<file path="src/rtl/core_port_pkg.sv">
// Shared constants and types for the adder core input/output port wrappers.
package core_port_pkg;

    localparam int DATA_W     = 32;
    localparam int NUM_PORTS  = 4;
    localparam int ADDR_W     = $clog2(NUM_PORTS);
    localparam int FIFO_DEPTH = 4;
    localparam int STAT_W     = 16;

    typedef logic [DATA_W-1:0] port_word_t;
    typedef logic [ADDR_W-1:0] port_addr_t;

    function automatic logic [NUM_PORTS-1:0] port_onehot(input port_addr_t addr);
        logic [NUM_PORTS-1:0] vec;
        vec = '0;
        vec[addr] = 1'b1;
        return vec;
    endfunction

endpackage

</file>
<file path="src/rtl/port_fifo.sv">
// Single-clock FIFO of DEPTH words (power of two); push is ignored when full, pop when empty.
module port_fifo #(
    parameter int W     = 32,
    parameter int DEPTH = 4
) (
    input  logic         clock,
    input  logic         reset,
    input  logic         push,
    input  logic         pop,
    input  logic [W-1:0] wdata,
    output logic [W-1:0] head,
    output logic         full,
    output logic         empty
);

    localparam int PTR_W = $clog2(DEPTH);
    localparam int CNT_W = PTR_W + 1;

    logic [W-1:0]     mem [DEPTH];
    logic [PTR_W-1:0] wr_ptr;
    logic [PTR_W-1:0] rd_ptr;
    logic [CNT_W-1:0] count;
    logic             push_ok;
    logic             pop_ok;

    assign full    = (count == CNT_W'(DEPTH));
    assign empty   = (count == '0);
    assign push_ok = push && !full;
    assign pop_ok  = pop && !empty;
    assign head    = empty ? '0 : mem[rd_ptr];

    // Storage is not reset; an empty FIFO masks stale contents at the head.
    always_ff @(posedge clock) begin
        if (push_ok) begin
            mem[wr_ptr] <= wdata;
        end
    end

    always_ff @(posedge clock) begin
        if (reset) begin
            wr_ptr <= '0;
            rd_ptr <= '0;
            count  <= '0;
        end else begin
            if (push_ok) begin
                wr_ptr <= wr_ptr + PTR_W'(1);
            end
            if (pop_ok) begin
                rd_ptr <= rd_ptr + PTR_W'(1);
            end
            case ({push_ok, pop_ok})
                2'b10:   count <= count + CNT_W'(1);
                2'b01:   count <= count - CNT_W'(1);
                default: count <= count;
            endcase
        end
    end

endmodule

</file>
<file path="src/rtl/core_in_ports.sv">
// Input port bank feeding the adder core: per-port FIFOs, head mux, falling-edge pop, rd_err.
// Optional per-port pop statistics when IN_PORT_STATS_EN is defined.
module core_in_ports
    import core_port_pkg::*;
#(
    parameter int DEPTH = FIFO_DEPTH
) (
    input  logic                        clock,
    input  logic                        reset,
    input  logic [NUM_PORTS-1:0]        net_valid,
    input  logic [NUM_PORTS*DATA_W-1:0] net_data,
    output logic [NUM_PORTS-1:0]        net_ready,
    input  port_addr_t                  in_addr,
    input  logic                        read,
    output logic [NUM_PORTS-1:0]        in_ready,
    output port_word_t                  data_in,
    output logic                        rd_err
`ifdef IN_PORT_STATS_EN
    ,
    input  port_addr_t                  stat_sel,
    output logic [STAT_W-1:0]           stat_count
`endif
);

    // Handshakes: a network word transfers on a clock where net_valid[p] and net_ready[p]
    // are both high, and the sender holds it otherwise. read is a level strobe; the word
    // on data_in is consumed on the clock where read falls, at the in_addr of that clock.

    port_word_t           head [NUM_PORTS];
    logic [NUM_PORTS-1:0] full;
    logic [NUM_PORTS-1:0] empty;
    logic [NUM_PORTS-1:0] pop_vec;
    logic                 read_q;
    logic                 pop_evt;

    assign pop_evt   = read_q && !read;
    assign pop_vec   = pop_evt ? port_onehot(in_addr) : '0;
    assign data_in   = head[in_addr];
    assign in_ready  = ~empty;
    assign net_ready = ~full;

    for (genvar p = 0; p < NUM_PORTS; p++) begin : g_port
        port_fifo #(
            .W     (DATA_W),
            .DEPTH (DEPTH)
        ) u_fifo (
            .clock (clock),
            .reset (reset),
            .push  (net_valid[p]),
            .pop   (pop_vec[p]),
            .wdata (net_data[p*DATA_W +: DATA_W]),
            .head  (head[p]),
            .full  (full[p]),
            .empty (empty[p])
        );
    end

    always_ff @(posedge clock) begin
        if (reset) begin
            read_q <= 1'b0;
            rd_err <= 1'b0;
        end else begin
            read_q <= read;
            if (pop_evt && empty[in_addr]) begin
                rd_err <= 1'b1;
            end
        end
    end

`ifdef IN_PORT_STATS_EN
    logic [STAT_W-1:0] pop_cnt [NUM_PORTS];

    assign stat_count = pop_cnt[stat_sel];

    // Counts only pops that removed a word, saturating at all ones.
    always_ff @(posedge clock) begin
        for (int p = 0; p < NUM_PORTS; p++) begin
            if (reset) begin
                pop_cnt[p] <= '0;
            end else if (pop_vec[p] && !empty[p] && (pop_cnt[p] != '1)) begin
                pop_cnt[p] <= pop_cnt[p] + STAT_W'(1);
            end
        end
    end
`endif

endmodule

</file>
<file path="config.mk">
export PLATFORM = asap7
export DESIGN_NAME = core_in_ports
export DESIGN_NICKNAME = d
export VERILOG_FILES = /design/src/rtl/core_port_pkg.sv /design/src/rtl/port_fifo.sv /design/src/rtl/core_in_ports.sv
export SDC_FILE = /design/constraint.sdc
export NUM_CORES = 1
export LEC_CHECK = 0
export ABC_AREA = 1
export ABC_CLOCK_PERIOD_IN_PS = 325
export BUFFER_PORTS_ARGS = -buffer_cell BUFx2_ASAP7_75t_R
export CORE_MARGIN = 1.5
export CORE_UTILIZATION = 50
export CORNER = TC
export DETAILED_ROUTE_END_ITERATION = 6
export HOLD_SLACK_MARGIN = 15.0
export PLACE_DENSITY = 0.8
export SLEW_MARGIN = 0
export SYNTH_ARGS = -nofsm -noshare
export SYNTH_HDL_FRONTEND = slang
export SYNTH_SLANG_ARGS = --single-unit
</file>
<file path="constraint.sdc">
# times in ps, capacitances in fF
create_clock -name clock -period 325 [get_ports clock]
set_input_delay 48.75 -clock clock [delete_from_list [all_inputs] [get_ports clock]]
set_output_delay 48.75 -clock clock [all_outputs]
set_load 1 [all_outputs]
</file>
Word-level counts from Yosys, hierarchy flattened
Memory sizes are Yosys's and may differ from the RTL's. A register that Yosys moved wholly into a read port is not among the register bits.
Index checks and enable logic that the tools add are counted.
{ "op_classes": {"order_cmp": 3, "n_bitwise": 3, "eq_ne": 12, "reduce_logical": 28, "addsub": 16, "n_mux": 32} }
{ "ops": {"columns": ["cell", "count"], "rows": [
  ["32-bit two-way mux", 6],
  ["32-bit binary-select mux with 2-bit select", 1],
  ["3-bit case mux with 2 select lines", 4],
  ["2-bit by 1-bit adder with 2-bit output (second input constant)", 8],
  ["2-bit two-way mux", 8],
  ["3-bit by 1-bit adder with 3-bit output (second input constant)", 4],
  ["3-bit equality test (second input constant)", 4],
  ["3-bit zero test", 4],
  ["3-bit by 1-bit subtractor with 3-bit output (second input constant)", 4],
  ["1-bit logical AND", 11],
  ["1-bit two-way mux", 10],
  ["1-bit zero test", 9],
  ["2-bit by 1-bit equality test with 1-bit output (second input constant)", 4],
  ["2-bit equality test (second input constant)", 4],
  ["4-bit NOT", 2],
  ["2-bit nonzero test", 4],
  ["4-bit two-way mux", 1],
  ["3-bit greater-or-equal comparator (second input constant)", 1],
  ["2-bit by 3-bit < comparator with 1-bit output (second input constant)", 1],
  ["2-bit NOT with 3-bit output", 1],
  ["1-bit binary-select mux with 2-bit select", 1],
  ["1-bit demux with 2-bit select", 1],
  ["2-bit by 1-bit greater-or-equal comparator with 1-bit output (second input constant)", 1]
]} }
{ "word_totals": {"register_bits": 30, "inputBits": 137, "ramBits": 512, "wordCells": 112, "n_memories": 4} }
{ "memory_table": {"columns": ["memory", "depth", "width", "read_ports", "rd_ports_with_merged_regs", "write_ports", "line_no", "rtl"], "rows": [
  ["g_port[0].u_fifo.mem", 4, 32, 1, 1, 1, "port_fifo.sv:19", "logic [W-1:0] mem [DEPTH];"],
  ["g_port[1].u_fifo.mem", 4, 32, 1, 1, 1, "port_fifo.sv:19", null],
  ["g_port[2].u_fifo.mem", 4, 32, 1, 1, 1, "port_fifo.sv:19", null],
  ["g_port[3].u_fifo.mem", 4, 32, 1, 1, 1, "port_fifo.sv:19", null]
]} }

Logic depth before layout (Yosys ltp)
{ "logic_depth": {"ltp_word": 8, "mapped_depth": 9, "mapped_depth_nobuf": 8} }

Hierarchy
A second synthesis with hierarchy kept.
{ "unflattened": {"cells_unflattened": 2785, "area_unflattened_um2": 371.178} }
{ "by_module_without_submodules": {"columns": ["mod", "area_each_um2", "cells_per_inst", "instances"], "rows": [
  ["port_fifo at g_port[3].u_fifo", 90.483, 689, 1],
  ["port_fifo at g_port[2].u_fifo", 88.894, 650, 1],
  ["port_fifo at g_port[1].u_fifo", 88.034, 653, 1],
  ["port_fifo at g_port[0].u_fifo", 87.742, 649, 1],
  ["core_in_ports", 16.023, 144, 1]
]} }

Worst setup path before layout
OpenSTA, ideal clock, no wires.
{ "synth_path": {"path_type": "reg-to-output", "from": "register g_port[1].u_fifo.count[0]", "to": "output port data_in[10]", "required_ps": 276.2, "arrival_ps": 252.0, "path_stages_with_launch": 9, "setup_slack_ps": 24.2, "n_path_buf": 1, "path_cell_list": "DFFHQNx1 > NAND2x1 > INVx1 > NAND2x2 > NAND2x2 > BUFx3 > AOI21x1 > OAI21x1 > NAND2x1"} }
{ "synth_between": {"elab_chain_cells": 5} }
{ "synth_rtl": {"columns": ["element", "line_no", "rtl"], "rows": [
  ["start: declaration", "port_fifo.sv:22", "logic [CNT_W-1:0] count;"],
  ["start signal: assignment", "port_fifo.sv:52", "2'b10: count <= count + CNT_W'(1);"],
  ["start signal: assignment", "port_fifo.sv:53", "2'b01: count <= count - CNT_W'(1);"],
  ["start signal: assignment", "port_fifo.sv:54", "default: count <= count;"],
  ["3-bit zero test", "port_fifo.sv:27", "assign empty = (count == '0);"],
  ["32-bit two-way mux", "port_fifo.sv:30", "assign head = empty ? '0 : mem[rd_ptr];"],
  ["32-bit binary-select mux with 2-bit select", "core_in_ports.sv:38", "assign data_in = head[in_addr];"],
  ["32-bit two-way mux (not written as such) (2 in series)", "core_in_ports.sv:38", null],
  ["end: declaration", "core_in_ports.sv:16", "output port_word_t data_in,"]
]} }
No other way between the ends. The select of a mux whose other input is x is not followed.

==> results.sh <==
export IMPL_outcome="finished with violations"
export IMPL_violations="negative setup slack"
export IMPL_overflow=0
export IMPL_core_area_um2=777.9
export IMPL_grt_pass1_vias=26240
export IMPL_viasPerCell=7.151
export IMPL_cts_sinks=550
export IMPL_ir_drop_v=0.006710
export IMPL_critPathMaxFanout=32
export IMPL_post_dp_cell_area_um2=410.7
export IMPL_start_util=0.5034
export IMPL_crit_arrival_ps=381
export IMPL_ys_seq_area_frac=0.4095
export IMPL_wl_mm=9.483
export IMPL_hpwl_mm=6.498
export IMPL_final_common_cell="BUFx2"
export IMPL_drt_wirelength_per_cell_um=2.331
export IMPL_ctsRootBufferMaster="BUFx8"
export IMPL_grt_use_total=0.1148
export IMPL_port_buffers=177
export IMPL_gp_congestion=0.5993
export IMPL_wl_m2_mm=3.396
export IMPL_drt_pass1_iter_count=4
export IMPL_cts_buffer_depth=3
export IMPL_maxSlewHeadroom=0.5051
export IMPL_cp_slowest_stage_delay_ps=72
export IMPL_critPathMostFrequentCell="OAI21x1"
export IMPL_drc=0
export IMPL_cts_buffers=30
export IMPL_num_vias=29100
export IMPL_final_area_um2=473.0
export IMPL_worstPathRequired_ps=276
export IMPL_die_h_um=30.99
export IMPL_worst_path_buf_inv=2
export IMPL_cts_clk_slew_worst_paths_ps=21
export IMPL_crit_family="flip-flops"
export IMPL_wl_m4_mm=1.076
export IMPL_syn_num_nets=3228
export IMPL_netlist_instances=3091
export IMPL_yosysUniqueCellTypes=24
export IMPL_powerDensity_nw_per_um2=14030
export IMPL_hold_violations=0
export IMPL_insertedDiodeCount=0
export IMPL_fin_crit_sh=1.323
export IMPL_clk_latency_ps=108
export IMPL_crit_type="register to output port"
export IMPL_highest_layer="M5"
export IMPL_hold_path_class="input pin to register"
export IMPL_fin_ws_ps=-104.8
export IMPL_cts_tree="built"
export IMPL_cap_violations=0
export IMPL_synth_seq_cells=550
export IMPL_final_nets=3924
export IMPL_p_leak_nw=423.0
export IMPL_die_x_um=30.99
export IMPL_final_cell_mix="BUFx2, DFFHQNx1, NOR2x1"
export IMPL_io_pin_count=178
export IMPL_grt_pass1_wl_mm=14.33
export IMPL_period_needed_ps=429.8
export IMPL_drive_gt1_frac=0.3356
export IMPL_crit_chain="BUFx10, NOR2x1, OAI21x1, AOI21x1, OAI21x1, NAND2x1, BUFx2"
export IMPL_setup_viol=39
export IMPL_row_count=103
export IMPL_syn2layout_area_growth_pct=20.77
export IMPL_tightest_slew_ps=158.4
export IMPL_avgSynthCellArea_um2=0.1267
export IMPL_end_kind="output port"
export IMPL_worst_path_max_delay_cell="DFFHQNx2"
export IMPL_yosys_warnings=1
export IMPL_synth_area_um2=391.6
export IMPL_htreeDepth=1
export IMPL_cp_start_kind="register"
export IMPL_rsz0062_at_grt="yes"
export IMPL_drt_iter0_markers=479
export IMPL_dieArea_um2=960.1
export IMPL_fmax_ghz=2.326
export IMPL_grt_start_max_net_pins=66
export IMPL_wl_m3_mm=4.797
export IMPL_finClkSkew_ps=12.16
export IMPL_slew_viol_final=0
export IMPL_antenna_left=0
export IMPL_finalPower_mw=6.635
==> path summary, 6_finish.rpt <==
check	start	endpoint	slack, ps	cells after the start
max	register	data_in[25]	-105	7
min	net_data[34]	g_port[1].u_fifo.mem[0][2]	20	5
max reg2reg	g_port[1].u_fifo.count[1]	g_port[1].u_fifo.mem[0][13]	-9	10
min reg2reg	g_port[0].u_fifo.mem[2][17]	g_port[0].u_fifo.mem[2][17]	66	2
==> registers in the layout (all words and copies together) (netlist names), named ones only <==
name and count:
rd_err 1, g_port.u_fifo.mem 512, g_port.u_fifo.rd_ptr 8, g_port.u_fifo.count 12, read_q 1, g_port.u_fifo.wr_ptr 8
==> power breakdown <==
group / switching [mW] / internal [mW]
sequential: 0.369 / 2.89
combinational: 0.820 / 1.01
clock: 0.736 / 0.813
==> through the flow <==
stage / instances / TNS [ps] / hold WS [ps] / setup WS [ps] / utilization
2_1_floorplan: 3091 / 0 / 51.96 / 24.21 / -
3_3_place_gp: 3428 / 0 / 65.43 / 6.008 / 0.5279
3_5_place_dp: 3428 / 0 / 63.53 / 8.152 / 0.5279
4_1_cts: 4042 / -2809 / 15.19 / -91.89 / 0.6031
5_1_grt: 4069 / -3238 / 15.06 / -105.2 / 0.6080
6_report: 4069 / -2942 / 20.38 / -104.8 / 0.6080
==> tightest hold or removal path, stage by stage <==
cell,delay (ps)
BUFx2,15
BUFx2,19
BUFx2,18
BUFx2,20
AO21x1,21
==> final cells by class <==
| class | count | area (um2) |
|---|---|---|
| well taps | 258 | 7.523 |
| fillers | 3809 | 304.9 |
| flip-flops and latches | 550 | 160.6 |
| clock buffers | 47 | 12.31 |
| clock inverters | 9 | 1.429 |
| inverters | 249 | 11.15 |
| repair buffers | 883 | 75.44 |
| multi-input cells | 2073 | 204.6 |
==> logic make-up after synthesis <==
logic type,after synthesis,synth area share
AOI/OAI and AO/OA,1101,0.2990
xor gates and xnor gates,3,0.001229
buffers and inverters,468,0.07029
DFF,550,0.4095
and+or+nand+nor,969,0.2200
==> cells in the mapped netlist, drive strengths merged <==
library cell    n  area (um2)
AOI211          1      0.1750
OAI21         306       35.69
AND3           77       6.736
NOR3            5      0.8019
AND2           36       3.149
AOI21         272       31.73
DFFHQN        550       160.4
OR4             1      0.1021
OR3            36       3.149
XNOR2           1      0.1604
NAND2         344       30.50
INV           249       10.89
NAND3           5      0.8019
NOR2          465       40.91
AO21          259       22.66
XOR2            2      0.3208
BUF           219       16.64
OA21          263       26.84
==> routing by layer <==
metal | up-vias | GRT usage
M3 | 1790 | 0.2449
M6 | 0 | 0
M1 | 11450 | -
M2 | 15690 | 0.2700
M7 | - | 0
M4 | 177 | 0.02329
M5 | 0 | 0.01665
==> what timing repair did <==
action                                  in CTS  in global routing
endpoints found under the setup margin      34                 84
pin swaps                                   29                 36
endpoints found under the hold margin      539                 16
resized for setup                           79                 42
gates cloned                                 8                  2
setup buffers                               16                 16
hold buffers                               534                 10
No activity file was read; power rests on OpenSTA's default activity.
